`src/rtl/pwm_pkg.sv`:
```
// pwm_pkg: constants, run-state enum and duty saturation helper shared by the
// PWM output stage and the waveform generators that drive its duty interface.
//   DUTY_W      width of the duty interface (0..FULL_SCALE)
//   CNT_W       width of the PWM step counter, period = 2**CNT_W steps
//   FULL_SCALE  duty value meaning 100% high, equals 2**CNT_W
package pwm_pkg;

    localparam int DUTY_W     = 7;
    localparam int CNT_W      = 6;
    localparam int FULL_SCALE = 64;

    localparam logic [DUTY_W-1:0] FULL_SCALE_D = DUTY_W'(FULL_SCALE);

    typedef enum logic {
        IDLE = 1'b0,
        RUN  = 1'b1
    } run_state_t;

    // min(duty, FULL_SCALE)
    function automatic logic [DUTY_W-1:0] sat_duty(input logic [DUTY_W-1:0] duty);
        return (duty > FULL_SCALE_D) ? FULL_SCALE_D : duty;
    endfunction

endpackage

```
`src/rtl/pwm_prescaler.sv`:
```
// pwm_prescaler: divides sysclk into one tick every PRESCALE cycles.
//   sysclk  in   system clock
//   rst_n   in   asynchronous active-low reset
//   clr     in   synchronous clear, holds the count at 0
//   tick    out  high while the count sits at PRESCALE-1
// PRESCALE legal range 1..255; PRESCALE=1 gives a tick every cycle.
module pwm_prescaler #(
    parameter int PRESCALE = 4
) (
    input  logic sysclk,
    input  logic rst_n,
    input  logic clr,
    output logic tick
);

    localparam logic [7:0] LAST = 8'(PRESCALE - 1);

    logic [7:0] presc;

    assign tick = (presc == LAST);

    always_ff @(posedge sysclk or negedge rst_n) begin
        if (!rst_n) begin
            presc <= '0;
        end else if (clr || tick) begin
            presc <= '0;
        end else begin
            presc <= presc + 8'd1;
        end
    end

endmodule

```
`src/rtl/pwm_pulse_determination.sv`:
```
// pwm_pulse_determination: turns a 0..FULL_SCALE duty value into a single-bit
// PWM output with a 2**CNT_W step period, each step PRESCALE sysclk cycles.
// The duty is double-buffered into a shadow register that only loads at the
// start of a period, so mid-period duty changes never glitch the output.
//   sysclk        in   system clock
//   rst_n         in   asynchronous active-low reset
//   enable        in   run PWM; low = idle with output low
//   duty_in       in   requested duty, sampled only at load points
//   clr_clip      in   synchronous clear of duty_clip
//   pwm_out       out  registered PWM output
//   period_start  out  1-cycle strobe in the cycle the step counter becomes 0
//   duty_active   out  duty currently in effect (shadow register)
//   duty_clip     out  sticky: a loaded duty_in exceeded FULL_SCALE
module pwm_pulse_determination
    import pwm_pkg::*;
#(
    parameter int PRESCALE = 4
) (
    input  logic              sysclk,
    input  logic              rst_n,
    input  logic              enable,
    input  logic [DUTY_W-1:0] duty_in,
    input  logic              clr_clip,
    output logic              pwm_out,
    output logic              period_start,
    output logic [DUTY_W-1:0] duty_active,
    output logic              duty_clip
);

    localparam logic [CNT_W-1:0] CNT_MAX = '1;

    run_state_t        state, state_next;
    logic [CNT_W-1:0]  cnt, cnt_next;
    logic [DUTY_W-1:0] shadow, shadow_next;
    logic              tick, load, clr_presc, pwm_next;

    // Prescaler only counts while RUN persists; it sits at 0 through IDLE and
    // the entry cycle so step 0 of every period gets a full PRESCALE cycles.
    assign clr_presc = (state != RUN) || !enable;

    pwm_prescaler #(.PRESCALE(PRESCALE)) u_presc (
        .sysclk (sysclk),
        .rst_n  (rst_n),
        .clr    (clr_presc),
        .tick   (tick)
    );

    // State register
    always_ff @(posedge sysclk or negedge rst_n) begin
        if (!rst_n) begin
            state <= IDLE;
        end else begin
            state <= state_next;
        end
    end

    // Next-state logic
    always_comb begin
        state_next = state;
        case (state)
            IDLE:    if (enable)  state_next = RUN;
            RUN:     if (!enable) state_next = IDLE;
            default: state_next = IDLE;
        endcase
    end

    // Counter / shadow / compare logic. Load points are RUN entry and the
    // wrap out of the last step; both restart the period at step 0.
    always_comb begin
        load        = 1'b0;
        cnt_next    = cnt;
        shadow_next = shadow;
        case (state)
            IDLE: begin
                if (enable) begin
                    load     = 1'b1;
                    cnt_next = '0;
                end
            end
            RUN: begin
                if (!enable) begin
                    cnt_next = '0;
                end else if (tick) begin
                    cnt_next = cnt + 1'b1;
                    load     = (cnt == CNT_MAX);
                end
            end
            default: cnt_next = '0;
        endcase
        if (load) begin
            shadow_next = sat_duty(duty_in);
        end
        // Compare against the values being registered this edge so a new duty
        // takes effect from step 0 and duty=FULL_SCALE has no gap at the wrap.
        pwm_next = (state_next == RUN) && (DUTY_W'(cnt_next) < shadow_next);
    end

    always_ff @(posedge sysclk or negedge rst_n) begin
        if (!rst_n) begin
            cnt          <= '0;
            shadow       <= '0;
            pwm_out      <= 1'b0;
            period_start <= 1'b0;
            duty_clip    <= 1'b0;
        end else begin
            cnt          <= cnt_next;
            shadow       <= shadow_next;
            pwm_out      <= pwm_next;
            period_start <= load;
            // A clipped load wins over a same-cycle clear.
            if (load && (duty_in > FULL_SCALE_D)) begin
                duty_clip <= 1'b1;
            end else if (clr_clip) begin
                duty_clip <= 1'b0;
            end
        end
    end

    assign duty_active = shadow;

endmodule

```
`config.mk`:
```
export PLATFORM = ihp-sg13g2
export DESIGN_NAME = pwm_pulse_determination
export DESIGN_NICKNAME = d
export VERILOG_FILES = /design/src/rtl/pwm_pkg.sv /design/src/rtl/pwm_prescaler.sv /design/src/rtl/pwm_pulse_determination.sv
export SDC_FILE = /design/constraint.sdc
export NUM_CORES = 1
export LEC_CHECK = 0
export BUFFER_PORTS_ARGS = -buffer_cell sg13g2_buf_2
export CAP_MARGIN = 20
export CORE_UTILIZATION = 55
export CTS_CLUSTER_SIZE = 7
export DETAILED_ROUTE_END_ITERATION = 12
export PLACE_DENSITY = 0.79
export SYNTH_ARGS = -nofsm -noshare
export SYNTH_HDL_FRONTEND = slang
export SYNTH_HIERARCHICAL = 1
export SYNTH_SLANG_ARGS = --single-unit
```
`constraint.sdc`:
```
create_clock -name sysclk -period 2.1 [get_ports sysclk]
set_input_delay 0.42 -clock sysclk [delete_from_list [all_inputs] [get_ports sysclk]]
set_output_delay 0.42 -clock sysclk [all_outputs]
set_load 0.03 [all_outputs]
```
==> results.py, run 1 <==
metrics = {
    "status": {
        "status": "complete, no violations",
    },
    "floorplanning": {
        "ios": 21,
        "die_height_um": 101.9,
        "dieArea_um2": 10390,
        "rows": 17,
        "dieWidth_um": 101.9,
        "initial_utilization_pct": 57.89,
        "core-area_um2": 4257,
        "nWellTaps": 0,
    },
    "critical_path": {
        "cp.arrival_ps": 1990,
        "worstSetupPathDepth": 11,
        "startpoint": "u_presc/presc[5]$_DFF_PN0_",
        "r2r_start": "u_presc/presc[5]$_DFF_PN0_",
        "rr_endpoint": "pwm_out$_DFF_PN0_",
        "crit_path_end_kind": "flip-flop",
        "crit_family": "simple AND/OR/NAND/NOR gates",
        "cpMostUsedCell": "o21ai_1",
        "crit_chain": "nor4_2, and4_1, nand4_1, o21ai_1, buf_1, buf_1, mux2_2, o21ai_1, a221oi_1, nor2_1, o21ai_1",
        "crit_type": "reg -> reg",
        "setup.worst_path.end": "pwm_out$_DFF_PN0_",
        "reg2reg_depth": 11,
        "crit_fanout": 8,
        "worstPathRequired_ps": 2200,
        "critical_path.n_buffers_inverters": 2,
        "critical-path-max-stage-delay_ps": 240,
        "r2r_slack_ps": 210,
        "critPathLaunchType": "flip-flop",
        "slowest_stage": "dfrbpq_1",
    },
    "final_layout": {
        "regArea_um2": 1225,
        "nets": 183,
        "area_growth_pct": 9.720,
        "layout_common_cells": "25 x buf_2, 25 x dfrbpq_1, 13 x o21ai_1",
        "multi_input_area_um2": 1107,
        "antenna_cells": 0,
        "layout-drive-gt1-share_pct": 21.97,
        "fillerInstances": 226,
    },
    "global_routing": {
        "grt_pass1_wl_um": 6883,
        "antenna_found_initial": 0,
        "overflow": 0,
        "grt_start_max_net_pins": 9,
        "grt_pass1_vias": 1112,
        "grtUsageTotal_pct": 5.976,
    },
    "synthesis": {
        "synthesis.nets": 150,
        "syn-instance-count": 139,
        "seq_area_frac_synth_pct": 49.71,
        "synth.largest_area_cell": "dfrbpq_1",
        "syn_area_um2": 2464,
        "synth.area.top_cells": "dfrbpq_1 50%, o21ai_1 4.8%, mux2_2 4.1%",
        "syn_avg_cell_area_um2": 17.73,
        "synth.yosys.warnings": 4,
        "netlist-cell-type-count": 34,
        "synth_top_area_share_pct": 49.71,
        "ys_ff_latch": 25,
    },
    "route": {
        "wl_metal3_um": 1721,
        "dr.pass1.iters": 4,
        "drtAntennaViolNets": 0,
        "metal2Wirelength_um": 2286,
        "wl_per_cell_um": 23.62,
        "num_vias": 1085,
        "drc": 0,
        "finalWirelength_um": 4087,
        "vias_per_cell": 6.272,
        "wl_metal4_um": 80,
        "drtIter0Drc": 117,
    },
    "timing": {
        "fin_crit_ps": 1890,
        "timing.hold.ws_ps": 299.1,
        "slew_violations": 0,
        "fmax_ghz": 0.5291,
        "fin_setup_tns_ps": 0,
        "worst-slew-pin-transition_ps": 351.0,
        "relSlewSlack_pct": 86.00,
        "drv_fanout": 0,
        "skew_ps": 4.296,
        "period_share_pct": 90.00,
        "hold_violations": 0,
        "rsz0062_at_grt": "false",
        "finalSetupViolations": 0,
    },
    "clock_network": {
        "clock_path_buffers": 2,
        "clock-sinks": 25,
        "holdBufCountCts": 0,
        "tritoncts": "done",
        "clkLatencyLatePin_ps": 210,
        "root_buffer": "buf_2",
        "cts_setup_buffers": 0,
        "htreeDepth": 2,
        "path_clk_slew_ps": 70,
        "ctsResizeCount": 0,
        "numCtsBuffers": 5,
    },
    "placement": {
        "dp_hpwl_um": 3188,
        "port_buffers": 20,
        "gp_congestion": 0.4542,
    },
    "run": {
        "drv_cap": 0,
    },
    "power_and_ir_drop": {
        "power_leakage_nw": 108.2,
        "vdd_drop_max_v": 0.004431,
        "power_density_nw_per_um2": 346.7,
    },
    "hold_path": {
        "hp-class": "reg -> reg",
    },
}
-- layout make-up --
cell class / count / area share, %
repair buffers: 30 / 9.396
inverters: 10 / 2.081
multi-input cells: 100 / 40.94
flip-flops and latches: 25 / 45.30
clock inverters: 3 / 0.6040
clock buffers: 5 / 1.678
-- cells in the mapped netlist (all sizes together) --
master and instances:
a22oi 4, nand2 7, nor3 4, inv 10
nand3b 1, buf 4, nand4 4, nand2b 2
o21ai 13, dfrbpq 25, xor2 4, mux2 8
and3 2, or2 4, nand3 7, and4 2
a21o 2, or3 3, nor4 3, nor2 10
nor2b 9, and2 1, a221oi 4, a21oi 3
xnor2 3
-- kinds of logic (layout without fill, tap and decap cells) --
family | after synthesis | count (layout) | share of synthesized area (%)
buffers and inverters | 14 | 48 | 5.376
xor gates and xnor gates | 7 | 7 | 4.124
DFF | 25 | 25 | 49.71
AOI/OAI and AO/OA | 26 | 26 | 11.26
and+or+nand+nor | 59 | 59 | 23.27
muxes | 8 | 8 | 6.260
-- worst min path at each step --
stage,startpoint,endpoint,slack (ps),depth (start not counted)
floorplan,u_presc/presc[0]$_DFF_PN0_,u_presc/presc[0]$_DFF_PN0_,290,1
global placement,duty_clip$_DFFE_PN0P_,duty_clip$_DFFE_PN0P_,280,2
detailed placement,duty_clip$_DFFE_PN0P_,duty_clip$_DFFE_PN0P_,290,2
CTS,duty_clip$_DFFE_PN0P_,duty_clip$_DFFE_PN0P_,310,2
global route,duty_clip$_DFFE_PN0P_,duty_clip$_DFFE_PN0P_,320,2
finish,duty_clip$_DFFE_PN0P_,duty_clip$_DFFE_PN0P_,300,2
-- registers in the layout, summed over array words and instances (netlist names) --
signal / flops
u_presc/presc: 8
period_start: 1
state: 1
duty_active: 7
cnt: 6
duty_clip: 1
pwm_out: 1
-- power breakdown --
part	switching [mW]	internal, mW	total (mW)
Clock	0.101	0.0522	0.153
Sequential	0.0109	0.665	0.676
Combinational	0.0611	0.0475	0.109
Total	0.173	0.765	0.937
-- worst register-to-register path, delay by kind of cell (launching register included) --
family          cells  stage delay, ps
compound gates      4             340
buf+inv             2             340
flops               1             240
mux                 1             190
simple gates        4             670
-- stage by stage --
step	power, mW	util [%]	worst slack (ps)	area [µm²]	cells
after floorplan	0.7593	-	303.5	2464	139
after global placement	0.7960	62.06	332.9	2642	165
after detailed placement	0.7986	62.06	251.8	2642	165
after CTS	0.9435	63.51	230.2	2703	173
after global routing	0.9713	63.51	3.559	2703	173
final	0.9372	63.51	210.0	2703	173
-- layer usage --
metal | vias up | share of wire [%] | track usage, %
Metal1 | 577 | - | -
Metal2 | 493 | 56 | 16.57
Metal3 | 15 | 42 | 8.462
Metal4 | 0 | 2.0 | 0
Metal5 | - | 0 | 0
(Power assumes the default switching activity.)
==> run 2, diff against run 1 <==
==> constraint.sdc (replaced) <==
create_clock -name sysclk -period 2 [get_ports sysclk]
set_input_delay 0.4 -clock sysclk [delete_from_list [all_inputs] [get_ports sysclk]]
set_output_delay 0.4 -clock sysclk [all_outputs]
set_load 0.03 [all_outputs]
==> results.py, run 2 (synthesis results as in run 1) <==
metrics = {
    "clock_network": {
        "htreeDepth": 2,
        "clock-sinks": 25,
        "path_clk_slew_ps": 70,
        "root_buffer": "buf_2",
        "holdBufCountCts": 0,
        "tritoncts": "done",
        "numCtsBuffers": 5,
        "clock_path_buffers": 2,
        "clkLatencyLatePin_ps": 210,
    },
    "timing": {
        "finalSetupViolations": 0,
        "period_share_pct": 89.89,
        "relSlewSlack_pct": 85.56,
        "fmax_ghz": 0.5562,
        "fin_setup_tns_ps": 0,
        "fin_crit_ps": 1798,
        "postLayoutSetupSlackWorst_ps": 202.2,
        "rsz0062_at_grt": "false",
        "skew_ps": 2.193,
        "drv_fanout": 0,
        "worst-slew-pin-transition_ps": 362.1,
        "slew_violations": 0,
        "hold_violations": 0,
    },
    "critical_path": {
        "cp.arrival_ps": 1900,
        "r2r_start": "u_presc/presc[5]$_DFF_PN0_",
        "critPathLaunchType": "flip-flop",
        "r2r_slack_ps": 200,
        "crit_fanout": 8,
        "crit_type": "reg -> reg",
        "worstPathRequired_ps": 2100,
        "crit_path_end_kind": "flip-flop",
        "rr_endpoint": "pwm_out$_DFF_PN0_",
        "reg2reg_depth": 11,
    },
    "global_routing": {
        "grt_pass1_vias": 1161,
        "antenna_found_initial": 0,
        "grt_start_max_net_pins": 9,
        "grt_pass1_wl_um": 6832,
        "overflow": 0,
        "grtUsageTotal_pct": 5.976,
    },
    "floorplanning": {
        "core-area_um2": 4257,
        "rows": 17,
        "dieWidth_um": 101.9,
        "die_height_um": 101.9,
        "nWellTaps": 0,
        "initial_utilization_pct": 57.89,
        "ios": 21,
        "dieArea_um2": 10390,
    },
    "placement": {
        "dp_hpwl_um": 3100,
        "port_buffers": 20,
        "gp_congestion": 0.4560,
        "placed_area_um2": 2642,
        "dp.cells": 165,
        "dp_slack_ps": 117.8,
    },
    "route": {
        "dr.pass1.iters": 4,
        "drtIter0Drc": 73,
        "finalWirelength_um": 4005,
        "num_vias": 1082,
        "drc": 0,
        "wl_per_cell_um": 23.02,
        "vias_per_cell": 6.218,
        "drtAntennaViolNets": 0,
    },
    "hold_path": {
        "hp-class": "reg -> reg",
        "hold_start": "duty_clip$_DFFE_PN0P_",
        "holdPathEnd": "duty_clip$_DFFE_PN0P_",
        "holdPathStages": 2,
    },
    "final_layout": {
        "layoutNonFillerInstCount": 174,
        "layout_commonest_cell": "buf_2",
        "largest-register": "u_presc/presc",
        "area_growth_pct": 10.09,
        "largest_reg_flops": 8,
        "antenna_cells": 0,
        "fillerInstances": 224,
        "layout-drive-gt1-share_pct": 22.41,
        "nets": 184,
        "layout_common_cells": "26 x buf_2, 25 x dfrbpq_1, 13 x o21ai_1",
        "fin_area_um2": 2713,
    },
    "status": {
        "status": "complete, no violations",
    },
    "power_and_ir_drop": {
        "vdd_drop_max_v": 0.002448,
        "power_density_nw_per_um2": 363.3,
        "power_leakage_nw": 108.0,
    },
    "run": {
        "drv_cap": 0,
    },
}
## run 2: how the worst max path moves through the flow
stage | slack, ps | to | cells past startpoint | start
2_1_floorplan | 200 | pwm_out$_DFF_PN0_ | 10 | u_presc/presc[5]$_DFF_PN0_
3_3_place_gp | 240 | pwm_out$_DFF_PN0_ | 11 | u_presc/presc[5]$_DFF_PN0_
3_5_place_dp | 120 | pwm_out$_DFF_PN0_ | 11 | u_presc/presc[5]$_DFF_PN0_
4_1_cts | 100 | pwm_out$_DFF_PN0_ | 11 | u_presc/presc[5]$_DFF_PN0_
5_1_grt | 30 | pwm_out$_DFF_PN0_ | 11 | u_presc/presc[5]$_DFF_PN0_
6_report | 200 | pwm_out$_DFF_PN0_ | 11 | u_presc/presc[5]$_DFF_PN0_
## run 2: cell type report
type                            instances  area [µm²]  share of cell area [%]
Clock buffer                            5       45.36                   1.672
Clock inverter                          3       16.33                  0.6020
Inverter                               10       56.25                   2.074
Multi-Input combinational cell        100        1107                   40.80
Sequential cell                        25        1225                   45.15
Timing Repair Buffer                   31       263.1                   9.699
## run 2: what timing repair did
action                     4_1_cts  5_1_grt
setup buffers                    0        1
setup endpoints to repair        0        1
gates resized for setup          0        1
## run 2: critical path: stages, from the launching register on
cell      delay [ps]
dfrbpq_1         240
nor4_2           200
and4_1           210
nand4_1          160
o21ai_1          130
buf_2            160
buf_1            130
mux2_2           190
o21ai_1           40
a221oi_1          80
nor2_1            70
o21ai_1           60
## run 2: stage by stage
| step | hold slack (ps) | util (%) | power (mW) |
|---|---|---|---|
| after detailed placement | 288.1 | 62.06 | 0.8385 |
| after global placement | 282.6 | 62.06 | 0.8360 |
| after floorplan | 285.8 | - | 0.7972 |
| final | 305.9 | 63.73 | 0.9855 |
| after CTS | 309.5 | 63.51 | 0.9931 |
| after global routing | 296.5 | 63.73 | 1.023 |
## run 2: power by group
part / switching (mW) / total (mW) / internal, mW
combinational: 0.0640 / 0.114 / 0.0501
sequential: 0.0107 / 0.709 / 0.698
clock: 0.108 / 0.163 / 0.0548
## run 2: per-layer routing
metal   track usage [%]  wire [µm]  vias to the layer above
Metal2            15.69       2183                      480
Metal4                0        107                        0
Metal5                0          0                        -
Metal3            9.113       1714                       24
Metal1                -          -                      578
==> run 3, diff against run 2 <==
--- a/config.mk
+++ b/config.mk
@@ -7,10 +7,11 @@
 export LEC_CHECK = 0
 export BUFFER_PORTS_ARGS = -buffer_cell sg13g2_buf_2
 export CAP_MARGIN = 20
-export CORE_UTILIZATION = 55
+export CORE_UTILIZATION = 49
+export CTS_BUF_LIST = sg13g2_buf_4
 export CTS_CLUSTER_SIZE = 7
 export DETAILED_ROUTE_END_ITERATION = 12
-export PLACE_DENSITY = 0.79
+export PLACE_DENSITY = 0.71
 export SYNTH_ARGS = -nofsm -noshare
 export SYNTH_HDL_FRONTEND = slang
 export SYNTH_HIERARCHICAL = 1
==> results.py, run 3 (synthesis results as in run 1) <==
metrics = {
    "status": {
        "status": "complete, no violations",
    },
    "critical_path": {
        "cp.arrival_ps": 1910,
        "worstPathRequired_ps": 2080,
        "setup.worst_path.end": "pwm_out$_DFF_PN0_",
        "crit_chain": "nor4_2, and4_1, nand4_1, o21ai_1, buf_1, buf_2, mux2_1, or2_1, o21ai_1, or2_1, o21ai_1",
        "startpoint": "u_presc/presc[5]$_DFF_PN0_",
        "worstSetupPathDepth": 11,
        "slowest_stage": "dfrbpq_1",
        "crit_fanout": 7,
        "r2r_start": "u_presc/presc[5]$_DFF_PN0_",
        "critical_path.n_buffers_inverters": 2,
        "crit_path_end_kind": "flip-flop",
        "reg2reg_depth": 11,
        "critPathLaunchType": "flip-flop",
        "rr_endpoint": "pwm_out$_DFF_PN0_",
        "crit_type": "reg -> reg",
        "cpMostUsedCell": "o21ai_1",
        "critical-path-max-stage-delay_ps": 220,
        "crit_family": "simple AND/OR/NAND/NOR gates",
        "r2r_slack_ps": 170,
    },
    "final_layout": {
        "antenna_cells": 0,
        "area_growth_pct": 11.19,
        "largest-register": "u_presc/presc",
        "regArea_um2": 1225,
        "nets": 184,
        "layout-drive-gt1-share_pct": 22.41,
        "layout_common_cells": "25 x dfrbpq_1, 21 x buf_2, 13 x o21ai_1",
        "multi_input_area_um2": 1107,
        "fillerInstances": 270,
        "layout_commonest_cell": "dfrbpq_1",
        "largest_reg_flops": 8,
    },
    "clock_network": {
        "clock-sinks": 25,
        "holdBufCountCts": 0,
        "cts_setup_buffers": 0,
        "ctsResizeCount": 0,
        "numCtsBuffers": 5,
        "htreeDepth": 2,
        "tritoncts": "done",
        "root_buffer": "buf_4",
        "clock_path_buffers": 2,
        "clkLatencyLatePin_ps": 200,
        "path_clk_slew_ps": 50,
    },
    "power_and_ir_drop": {
        "vdd_drop_max_v": 0.004635,
        "pwr-share-comb_pct": 11.1,
        "p_clk_share_pct": 19.9,
        "p_sw_share_pct": 17.70,
        "power_leakage_nw": 141.3,
        "power_density_nw_per_um2": 377.1,
        "netSwitchingPower_mw": 0.1829,
        "pwr-share-seq_pct": 69.1,
        "p_int_mw": 0.8502,
    },
    "timing": {
        "skew_ps": 0.8725,
        "fin_setup_tns_ps": 0,
        "worst-slew-pin-transition_ps": 376.9,
        "hold_violations": 0,
        "finalSetupViolations": 0,
        "drv_fanout": 0,
        "fin_crit_ps": 1831,
        "fmax_ghz": 0.5462,
        "period_share_pct": 91.54,
        "slew_violations": 0,
        "relSlewSlack_pct": 84.97,
        "timing.hold.ws_ps": 302.1,
        "rsz0062_at_grt": "false",
    },
    "floorplanning": {
        "die_height_um": 105.9,
        "ios": 21,
        "core-area_um2": 4801,
        "dieArea_um2": 11220,
        "dieWidth_um": 105.9,
        "rows": 18,
        "nWellTaps": 0,
        "initial_utilization_pct": 51.32,
    },
    "route": {
        "vias_per_cell": 6.080,
        "wl_per_cell_um": 23.05,
        "num_vias": 1058,
        "drtIter0Drc": 72,
        "drtAntennaViolNets": 0,
        "drc": 0,
        "finalWirelength_um": 4010,
        "dr.pass1.iters": 4,
    },
    "run": {
        "drv_cap": 0,
    },
    "placement": {
        "port_buffers": 20,
        "gp_congestion": 0.4944,
        "dp_hpwl_um": 3119,
    },
    "global_routing": {
        "grt_pass1_vias": 1109,
        "overflow": 0,
        "antenna_found_initial": 0,
        "grt_pass1_wl_um": 6602,
        "grt_start_max_net_pins": 9,
        "grtUsageTotal_pct": 5.535,
    },
    "hold_path": {
        "hp-class": "reg -> reg",
    },
}
-- run 3: worst min path at each step --
stage,slack [ps],cells past startpoint,start,to
final,300,2,duty_clip$_DFFE_PN0P_,duty_clip$_DFFE_PN0P_
after detailed placement,300,2,duty_clip$_DFFE_PN0P_,duty_clip$_DFFE_PN0P_
after global placement,280,2,duty_clip$_DFFE_PN0P_,duty_clip$_DFFE_PN0P_
after CTS,310,2,duty_clip$_DFFE_PN0P_,duty_clip$_DFFE_PN0P_
after global routing,300,1,enable,state$_DFF_PN0_
after floorplan,290,1,u_presc/presc[0]$_DFF_PN0_,u_presc/presc[0]$_DFF_PN0_
-- run 3: through the flow --
| step | worst slack [ps] | cells | total power [mW] | util, % | cell area [µm²] |
|---|---|---|---|---|---|
| 2_1_floorplan | 203.5 | 139 | 0.7972 | - | 2464 |
| 3_3_place_gp | 235.1 | 166 | 0.8362 | 55.22 | 2651 |
| 3_5_place_dp | 191.8 | 166 | 0.8384 | 55.22 | 2651 |
| 4_1_cts | 166.5 | 174 | 1.045 | 57.07 | 2740 |
| 5_1_grt | 31.65 | 174 | 1.072 | 57.07 | 2740 |
| 6_report | 169.3 | 174 | 1.033 | 57.07 | 2740 |
-- run 3: area by class of cell --
cell class                 count  area share [%]
clock buffer                   5           2.649
clock inverter                 3          0.5960
inverter                      10           2.053
multi-input combinational    100           40.40
sequential                    25           44.70
timing repair buffer          31           9.603
-- run 3: metal layers --
layer / global-route usage [%] / routed length, µm / vias to the layer above
Metal5: 0 / 0 / -
Metal3: 8.344 / 1708 / 20
Metal4: 0 / 106 / 0
Metal2: 14.56 / 2196 / 456
Metal1: - / - / 582
-- run 3: power groups by stage --
stage | Combinational, mW | Clock, mW | Sequential, mW
floorplan | 0.0547 | 0 | 0.743
global placement | 0.114 | 0 | 0.722
detailed placement | 0.116 | 0 | 0.723
CTS | 0.116 | 0.215 | 0.714
global route | 0.125 | 0.232 | 0.715
finish | 0.114 | 0.205 | 0.714
-- run 3: worst register-to-register path, delay by kind of cell, from the launching register on --
kind / cells / stage delay (ps)
and+or+nand+nor: 5 / 760
buffers and inverters: 2 / 320
DFF: 1 / 220
AOI/OAI and AO/OA: 3 / 250
muxes: 1 / 170
